File: config.mk
export PLATFORM = ihp-sg13g2
export DESIGN_NAME = binary_to_gray_counter
export DESIGN_NICKNAME = d
export VERILOG_FILES = /design/src/rtl/binary_to_gray_counter.sv
export SDC_FILE = /design/constraint.sdc
export NUM_CORES = 1
export LEC_CHECK = 0
export BUFFER_PORTS_ARGS = -buffer_cell sg13g2_buf_2
export CAP_MARGIN = 10
export CORE_AREA = 24 24 87 90
export DETAILED_ROUTE_END_ITERATION = 6
export DIE_AREA = 0 0 111 114
export PLACE_DENSITY_LB_ADDON = 0.3
export SYNTH_ARGS = -nofsm -noshare
export SYNTH_HDL_FRONTEND = slang
export SYNTH_SLANG_ARGS = --single-unit
File: constraint.sdc
create_clock -name clk -period 1.66 [get_ports clk]
set_input_delay 0.166 -clock clk [delete_from_list [all_inputs] [get_ports clk]]
set_output_delay 0.166 -clock clk [all_outputs]
set_load 0.03 [all_outputs]
File: src/rtl/binary_to_gray_counter.sv
// Up/down binary counter with registered reflected-Gray output and a one-cycle wrap pulse.
// Gray is encoded from the next count so bin and gray always describe the same value.
module binary_to_gray_counter #(
  parameter int WIDTH = 4
) (
  input  logic             clk,
  input  logic             rst_n,
  input  logic             en,
  input  logic             up,
  input  logic             load,
  input  logic [WIDTH-1:0] load_bin,
  output logic [WIDTH-1:0] bin,
  output logic [WIDTH-1:0] gray,
  output logic             wrap
);

  localparam logic [WIDTH-1:0] CNT_ONE  = {{(WIDTH-1){1'b0}}, 1'b1};
  localparam logic [WIDTH-1:0] CNT_ZERO = '0;

  logic [WIDTH-1:0] cnt;
  logic [WIDTH-1:0] cnt_nxt;
  logic             wrap_nxt;

  function automatic logic [WIDTH-1:0] encode(input logic [WIDTH-1:0] b);
    return b ^ (b >> 1);
  endfunction

  // Load beats counting; wrap only flags a genuine modulo step.
  always_comb begin
    cnt_nxt  = cnt;
    wrap_nxt = 1'b0;
    if (load) begin
      cnt_nxt = load_bin;
    end else if (en) begin
      if (up) begin
        cnt_nxt  = cnt + CNT_ONE;
        wrap_nxt = &cnt;
      end else begin
        cnt_nxt  = cnt - CNT_ONE;
        wrap_nxt = ~|cnt;
      end
    end
  end

  always_ff @(posedge clk) begin
    if (!rst_n) begin
      cnt  <= CNT_ZERO;
      gray <= CNT_ZERO;
      wrap <= 1'b0;
    end else begin
      cnt  <= cnt_nxt;
      gray <= encode(cnt_nxt);
      wrap <= wrap_nxt;
    end
  end

  assign bin = cnt;

endmodule

==> results of run 1 <==
## worst max-delay path, stage by stage, from the launching register on
cell	delay, ns
dfrbpq_1	0.27
and3_1	0.16
o21ai_1	0.08
xor2_1	0.13
a21oi_2	0.12
mux2_1	0.17
## flip-flops by register name, indices dropped and copies added (netlist names)
register,flops
gray,4
bin,3
wrap,1
## layer usage
layer	track usage, %	vias to the layer above	wire (µm)
Metal1	-	212	-
Metal2	5.63	138	983
Metal3	2.70	2	625
Metal4	0	0	22
Metal5	0	-	0
## synthesized netlist by cell type (all sizes together)
cell type,number,area [µm²]
nand2,3,21.8
xnor2,4,58.1
and2,4,36.3
a21oi,2,23.6
inv,2,10.9
nor4,1,21.8
buf,1,7.26
and3,1,12.7
mux2,2,36.3
nor3,1,9.07
nor2,4,29.0
a21o,1,12.7
dfrbpq,8,392
o21ai,5,45.4
nand3,2,18.1
and4,2,29.0
xor2,3,43.5
nand2b,1,9.07
tiehi,1,7.26
## power by group
| part | internal (mW) | switching, mW |
|---|---|---|
| Sequential | 0.280 | 0.00796 |
| Clock | 0.0357 | 0.0401 |
| Combinational | 0.0359 | 0.0477 |
| Total | 0.351 | 0.0958 |
## per-stage QoR
| step | utilization, % | instances | total power, mW | hold slack, ns |
|---|---|---|---|---|
| detailed placement | 26.9 | 71 | 0.376 | 0.372 |
| global route | 27.6 | 74 | 0.472 | 0.193 |
| finish | 27.6 | 74 | 0.448 | 0.207 |
| floorplan | - | 55 | 0.345 | 0.253 |
| global placement | 26.9 | 71 | 0.376 | 0.374 |
| CTS | 27.6 | 74 | 0.452 | 0.204 |
## layout make-up
| cell class | count | area, µm² | area share (%) |
|---|---|---|---|
| Inverter | 2 | 10.9 | 1.04 |
| Timing Repair Buffer | 17 | 154 | 14.7 |
| Clock buffer | 3 | 27.2 | 2.60 |
| Multi-Input combinational cell | 36 | 406 | 38.8 |
| Sequential cell | 8 | 392 | 37.4 |
| Tie cell | 8 | 58.1 | 5.54 |
## kinds of logic (layout without fill, tap and decap cells)
family                 count (synthesis)  in the layout
buffers and inverters                  3             22
flip-flops                             8              8
other                                  1              8
AND/OR/NAND/NOR                       19             19
AO/OA/AOI/OAI                          8              8
multiplexers                           2              2
XOR/XNOR                               7              7
## how the worst max path moves through the flow
| stage | endpoint | startpoint |
|---|---|---|
| 2_1_floorplan | gray[1]$_SDFF_PN0_ | bin[0]$_SDFF_PN0_ |
| 3_3_place_gp | gray[1]$_SDFF_PN0_ | bin[0]$_SDFF_PN0_ |
| 3_5_place_dp | gray[1]$_SDFF_PN0_ | bin[0]$_SDFF_PN0_ |
| 4_1_cts | gray[1]$_SDFF_PN0_ | bin[0]$_SDFF_PN0_ |
| 5_1_grt | gray[1]$_SDFF_PN0_ | bin[0]$_SDFF_PN0_ |
| 6_report | gray[1]$_SDFF_PN0_ | bin[0]$_SDFF_PN0_ |
==> metrics.txt, run 1 <==
die area=12700 µm²; drt first pass iters=4; Hold Startpoint=rst_n; Leak Pwr=175 nW; worst-path fanout max=7; CTS max path bufs=2; clock latency on the worst-skew pair=0.15 ns; Final GP Congestion=0.516; Final WS setup=slightly above 0.6 ns; Core Area=3800 µm²; CTS root buf=buf_2; Worst-Margin Slew=approximately 0.15 ns; Max-Cap Viols=0; initial core utilization=21.7%; Final Slew Violations=0; Initial DRC Count=30; total CTS buffers=3; Synth Warn #=1; Synth Cell Area=824 µm²; fillers=266; Syn Area/Cell=17.2 µm²; final net count=85; max-fanout violation count=0; synth unique cells=20; Hold WC Path Type=in2reg; cts-stage hold buffer count=0; post-synthesis compound-gate area fraction=under 10%; FMAX=960 MHz; mux share of post-synthesis cell area=between 4 and 5%; post-DR wirelength/cell=22.0 µm; Period minus WS final=1.04 ns; Peak VDD IR=1.78 mV; tap cells=0; DRT Wirelength=1630 µm; placement row count=16; Final Cycle Share=62.8%; Vias/cell=4.76; critical path arrival=between 1 and 1.5 ns; r2r setup slk=between 0.6 and 0.7 ns; Final Hold Fails=0; worst setup skew after layout=0.00521 ns; share of layout cells above drive strength 1=29.7%; Clock Sinks=8; Place WS=around 0.64 ns; vias in the first global route=364; hold path depth=2; total negative slack=0 ns; total track usage=1.98%; Post-CTS Setup Bufs=0; Rel. slew slack=94.1%; die width=111 µm; CTS tree=built; unrepaired setup endpoints after global routing=no; reg2reg end=gray[1]$_SDFF_PN0_; H-tree Lvls=1; Seq cells post-synth=8; outcome=finished clean; Design Area, Final=1050 µm²; initial antenna violation count=0; DRC viols=0; Placed Area=1020 µm²; CTS clock-pin slew for the worst setup and hold paths=0.05 ns; Seq/Total Area, Yosys=47.6%; first-pass GRT wire length=2480 µm; antenna fix cells=0; largest net degree at the start of global routing=9; # resized after CTS=0; ANT nets after route=0; Die H=114 µm; kind of critical path=reg2reg; Simple-Gate Fraction of Synth Area=22.7%; R2R Path Start=bin[0]$_SDFF_PN0_; Setup violations, final=0; Worst Setup End Kind=flop; detailed-route via count=~350; commonest non-fill, non-tap cell in the layout=buf_2; crit path launch type=flop; XOR/XNOR share of the synthesized area=approximately 12%; Synth-to-Final Area Change=27.3%; most frequent cells in the layout=buf_2 (20), dfrbpq_1 (8), tiehi (8), o21ai_1 (5); global route total overflow=0; main combinational cell family by area after synthesis=simple AND/OR/NAND/NOR gates; Top Ports=18; Power per Cell Area=427 nW/µm²; count of buffers from port buffering=17; Hold Crit Endpoint=bin[2]$_SDFF_PN0_; Worst Path Required=between 1.5 and 2 ns; DP HPWL=1330 µm; Gate Count Post-Synth=48; R2R depth=5
(Power assumes the default switching activity.)
==> inputs of run 2 (changes only) <==
- clock period: 1.66 -> 0.95 ns (I/O delays scaled with it)
==> metrics.txt, run 2 (synthesis results as in run 1) <==
CTS max path bufs=2 (unchanged); Final GP Congestion=0.532 (+3.0%); post-DR wirelength/cell=21.9 µm (-0.74%); cts-stage hold buffer count=0 (unchanged); Top Ports=18 (unchanged); largest net degree at the start of global routing=9 (unchanged); total CTS buffers=3 (unchanged); first-pass GRT wire length=2780 µm (+12%); max-fanout violation count=0 (unchanged); Worst Path Required=0.99 ns (-0.71 ns); Period minus WS final=0.963 ns (-0.0792 ns); DRC viols=0 (unchanged); critical path arrival=1.01 ns (-0.07 ns); Rel. slew slack=93.8% (-0.31 points); outcome=finished with violations; unrepaired setup endpoints after global routing=yes; initial antenna violation count=0 (unchanged); Placed Area=1040 µm² (+2.0%); clock share of power=18.6% (+1.6 points); Worst Setup End Kind=flop; Metal3 Wirelength=834 µm (+33%); Leak Pwr=169 nW (-3.5%); Synth-to-Final Area Change=34.1%; Int Power=634 µW (+80%); Final Hold Fails=0 (unchanged); DP HPWL=1390 µm (+4.7%); die width=111 µm (unchanged); Vias/cell=5.06 (+6.4%); global route total overflow=0 (unchanged); Setup violations, final=2 (+2); Clock Sinks=8 (unchanged); final net count=91 (+7.1%); Finished Core Util=29.1% (+1.5 points); Hold WC Path Type=in2reg; CP max-delay cell=dfrbpq_2; DRT Wirelength=1770 µm (+8.6%); # resized after CTS=0 (unchanged); crit path launch type=flop; Biggest register=gray; clock latency on the worst-skew pair=0.15 ns (about the same); count of buffers from port buffering=17 (unchanged); worst setup skew after layout=0.00559 ns (+0.000381 ns); Crit path largest cell delay=0.21 ns (-0.06 ns); Peak VDD IR=3.90 mV (+120%); ANT nets after route=0 (unchanged); number of flip-flops in the largest register=4 (unchanged); antenna fix cells=0 (unchanged); Initial DRC Count=36 (+20%); Final Cycle Share=101% (+39 points); share of layout cells above drive strength 1=30.9% (+1.1 points); switch share=21.7% (+0.31 points); CTS clock-pin slew for the worst setup and hold paths=0.06 ns (about the same); Die H=114 µm (unchanged); CTS root buf=buf_2; drt first pass iters=4 (unchanged); tap cells=0 (unchanged); Design Area, Final=1100 µm² (+5.4%); worst-path fanout max=6 (-1); CTS tree=built; total track usage=2.11% (+0.13 points); top sig layer=Metal4; Gate power share=19.3% (+0.6 points); Place WS=-0.0130 ns (-0.648 ns); Worst-Margin Slew=0.156 ns (+0.00767 ns); Power per Cell Area=733 nW/µm² (+72%); kind of critical path=reg2reg; Sw Pwr=176 µW (+84%); vias in the first global route=423 (+16%); power share of the sequential group=62.2% (-2.1 points); initial core utilization=21.7% (unchanged); placement row count=16 (unchanged); most frequent cells in the layout=buf_2 (20), tiehi (8), buf_1 (7), o21ai_1 (5), dfrbpq_1 (5); Max-Cap Viols=0 (unchanged); FMAX=1040 MHz (+8.2%); commonest non-fill, non-tap cell in the layout=buf_2; Final WS setup=-0.0129 ns (-0.631 ns); die area=12700 µm² (unchanged); failing checks=setup timing; CP most frequent cell=o21ai_1; detailed-route via count=410 (+16%); CP Cell Sequence=buf_1 > nor4_2 > o21ai_1 > xor2_1 > o21ai_1 > and2_1; Core Area=3800 µm² (unchanged); total negative slack=-0.0180 ns (-0.0180 ns); hold_ws=0.134 ns (-0.0737 ns); H-tree Lvls=1 (unchanged); Final Slew Violations=0 (unchanged); Metal2 wire length=917 µm (-6.7%); Metal4 wire length=21 µm (-4.5%)
==> run 2: worst paths after layout <==
kind	startpoint	endpoint	slack, ns	cells past startpoint
worst max-delay path	bin[0]$_SDFF_PN0_	gray[3]$_SDFF_PN0_	-0.01	6
worst min register to register	gray[3]$_SDFF_PN0_	wrap$_SDFF_PP0_	0.48	2
worst min-delay path	rst_n	bin[2]$_SDFF_PN0_	0.13	2
worst max register to register	bin[0]$_SDFF_PN0_	gray[3]$_SDFF_PN0_	-0.01	6
==> run 2: power by group through the flow <==
stage / Combinational (mW) / Clock (mW) / Sequential (mW)
global placement: 0.153 / 0 / 0.511
detailed placement: 0.152 / 0 / 0.511
CTS: 0.158 / 0.156 / 0.503
global route: 0.173 / 0.174 / 0.505
finish: 0.156 / 0.150 / 0.504
floorplan: 0.0686 / 0 / 0.537
==> run 2: per-stage QoR <==
stage                     total power, mW  instances
after detailed placement            0.664         73
after global routing                0.852         81
after floorplan                     0.606         55
after CTS                           0.818         80
final                               0.810         81
after global placement              0.663         73
==> run 2: cell type report <==
cell class              count  area (µm²)
repair buffers             23         198
tie cells                   8        58.1
clock buffers               4        34.5
inverters                   2        10.9
fillers                   278        2700
multi-input cells          36         406
flip-flops and latches      8         397
==> run 2: metal layers <==
layer	vias to the layer above	GRT usage (%)
Metal5	-	0
Metal4	0	0
Metal3	6	3.44
Metal2	178	5.24
Metal1	226	-
==> run 2: what timing repair did <==
action                                  CTS  global route
endpoints found under the setup margin    1             5
pin swaps                                 5             6
setup buffers                             3             1
==> run 2: critical path: cells and delay by family (launching register included) <==
| kind | cells | cell delay, ns |
|---|---|---|
| flip-flops | 1 | 0.21 |
| AO/OA/AOI/OAI | 2 | 0.19 |
| buffers and inverters | 1 | 0.09 |
| XOR/XNOR | 1 | 0.12 |
| AND/OR/NAND/NOR | 2 | 0.24 |
==> inputs of run 3 (changes only) <==
- SETUP_SLACK_MARGIN: not set -> 0.1
==> metrics.txt, run 3 (synthesis results as in run 1) <==
outcome=finished clean; initial core utilization=21.7% (unchanged); Initial DRC Count=31 (-14%); Metal3 Wirelength=753 µm (-9.7%); Hold Startpoint=rst_n; Register Area=397 µm² (unchanged); Core Area=3800 µm² (unchanged); Worst Setup End Kind=flop; post-DR wirelength/cell=20.9 µm (-4.5%); critical path arrival=0.97 ns (-0.04 ns); reg2reg end=gray[2]$_SDFF_PN0_; antenna fix cells=0 (unchanged); placement row count=16 (unchanged); DP HPWL=1390 µm (about the same); R2R Path Start=bin[0]$_SDFF_PN0_; clock latency on the worst-skew pair=0.15 ns (about the same); CP max-delay cell=dfrbpq_2; Top Family by Delay on Critical Path=XOR/XNOR gates; R2R depth=6 (unchanged); Final GP Congestion=0.515 (-3.2%); drt first pass iters=4 (unchanged); fillers=264 (-5.0%); hold_ws=0.136 ns (+0.00204 ns); Final Cycle Share=98.2% (-3.1 points); total CTS buffers=3 (unchanged); Clock Sinks=8 (unchanged); Die H=114 µm (unchanged); detailed-route via count=396 (-3.4%); Metal2 wire length=912 µm (-0.55%); final net count=91 (unchanged); CP Cell Sequence=and3_1 > o21ai_1 > xor2_1 > buf_1 > xnor2_1 > a21oi_1; count of buffers from port buffering=17 (unchanged); most frequent cells in the layout=buf_2 (20), tiehi (8), buf_1 (7), o21ai_1 (5), dfrbpq_1 (5); Crit path largest cell delay=0.21 ns (about the same); crit path launch type=flop; total track usage=2.08% (-0.033 points); Final Hold Fails=0 (unchanged); Setup violations, final=0 (-2); Top Ports=18 (unchanged); largest net degree at the start of global routing=9 (unchanged); CTS max path bufs=2 (unchanged); Hold WC Path Type=in2reg; FMAX=1070 MHz (+3.2%); unrepaired setup endpoints after global routing=yes; max-fanout violation count=0 (unchanged); Leak Pwr=172 nW (+1.9%); Synth-to-Final Area Change=34.1% (unchanged); placed cells=72 (-1.4%); commonest non-fill, non-tap cell in the layout=buf_2; Final Slew Violations=0 (unchanged); Worst Path Required=0.99 ns (about the same); Hold Crit Endpoint=gray[3]$_SDFF_PN0_; CTS root buf=buf_2; share of layout cells above drive strength 1=30.9% (unchanged); worst setup skew after layout=0.00599 ns (+0.000399 ns); tap cells=0 (unchanged); H-tree Lvls=1 (unchanged); global route total overflow=0 (unchanged); Max-Cap Viols=0 (unchanged); Vias/cell=4.89 (-3.4%); number of flip-flops in the largest register=4 (unchanged); kind of critical path=reg2reg; non-filler cells, final=81 (unchanged); Rel. slew slack=94.4% (+0.60 points); Biggest register=gray; Peak VDD IR=3.54 mV (-9.3%); DRC viols=0 (unchanged); first-pass GRT wire length=2710 µm (-2.3%); buffer and inverter count on the worst path=1 (unchanged); vias in the first global route=428 (+1.2%); DRT Wirelength=1690 µm (-4.5%); r2r setup slk=0.02 ns (+0.03 ns); ANT nets after route=0 (unchanged); Period minus WS final=0.933 ns (-0.0296 ns); worst-path fanout max=6 (unchanged); Worst-Margin Slew=0.141 ns (-0.0150 ns); die area=12700 µm² (unchanged); CTS clock-pin slew for the worst setup and hold paths=0.05 ns (about the same); die width=111 µm (unchanged); Metal4 wire length=27 µm (+29%); Multi-input gate area=406 µm² (unchanged); Power per Cell Area=735 nW/µm² (+0.17%); CTS tree=built; top sig layer=Metal4; hold path depth=2 (unchanged); Power, Total=812 µW (+0.17%); cts-stage hold buffer count=0 (unchanged); initial antenna violation count=0 (unchanged)
-- run 3: timing repair --
item,CTS,global route
setup endpoints to repair,5,7
setup buffers,4,1
pin swaps,5,3
endpoints found under the hold margin,0,0
resized for setup,0,0
-- run 3: how the worst max path moves through the flow --
stage,from,to,slack (ns),cells after the start
2_1_floorplan,bin[0]$_SDFF_PN0_,gray[1]$_SDFF_PN0_,0.02,5
3_3_place_gp,bin[1]$_SDFF_PN0_,gray[1]$_SDFF_PN0_,-0.02,5
3_5_place_dp,bin[1]$_SDFF_PN0_,gray[1]$_SDFF_PN0_,-0.003,5
4_1_cts,bin[0]$_SDFF_PN0_,gray[1]$_SDFF_PN0_,-0.03,5
5_1_grt,bin[0]$_SDFF_PN0_,gray[3]$_SDFF_PN0_,-0.07,6
6_report,bin[0]$_SDFF_PN0_,gray[2]$_SDFF_PN0_,0.02,6
-- run 3: final cells by class --
class                   instances  share of cell area, %
clock buffers                   4                   3.12
flip-flops and latches          8                   36.0
inverters                       2                  0.985
repair buffers                 23                   17.9
multi-input cells              36                   36.8
tie cells                       8                   5.25
-- run 3: through the flow --
stage	setup WS (ns)	area [µm²]	utilization, %	TNS [ns]
2_1_floorplan	0.0201	880	-	0
3_3_place_gp	-0.0154	1030	27.2	-0.0154
3_5_place_dp	-0.00292	1030	27.2	-0.00292
4_1_cts	-0.0253	1100	28.9	-0.0323
5_1_grt	-0.0707	1100	29.1	-0.229
6_report	0.0167	1100	29.1	0
-- run 3: layer usage --
metal | up-vias | global-route usage (%)
Metal5 | - | 0
Metal4 | 0 | 0
Metal1 | 227 | -
Metal2 | 163 | 5.40
Metal3 | 6 | 3.21
-- run 3: report_power, final --
| part | switching, mW | internal, mW |
|---|---|---|
| logic | 0.0885 | 0.0697 |
| clock network | 0.0753 | 0.0742 |
| registers | 0.0123 | 0.491 |
| total | 0.176 | 0.635 |
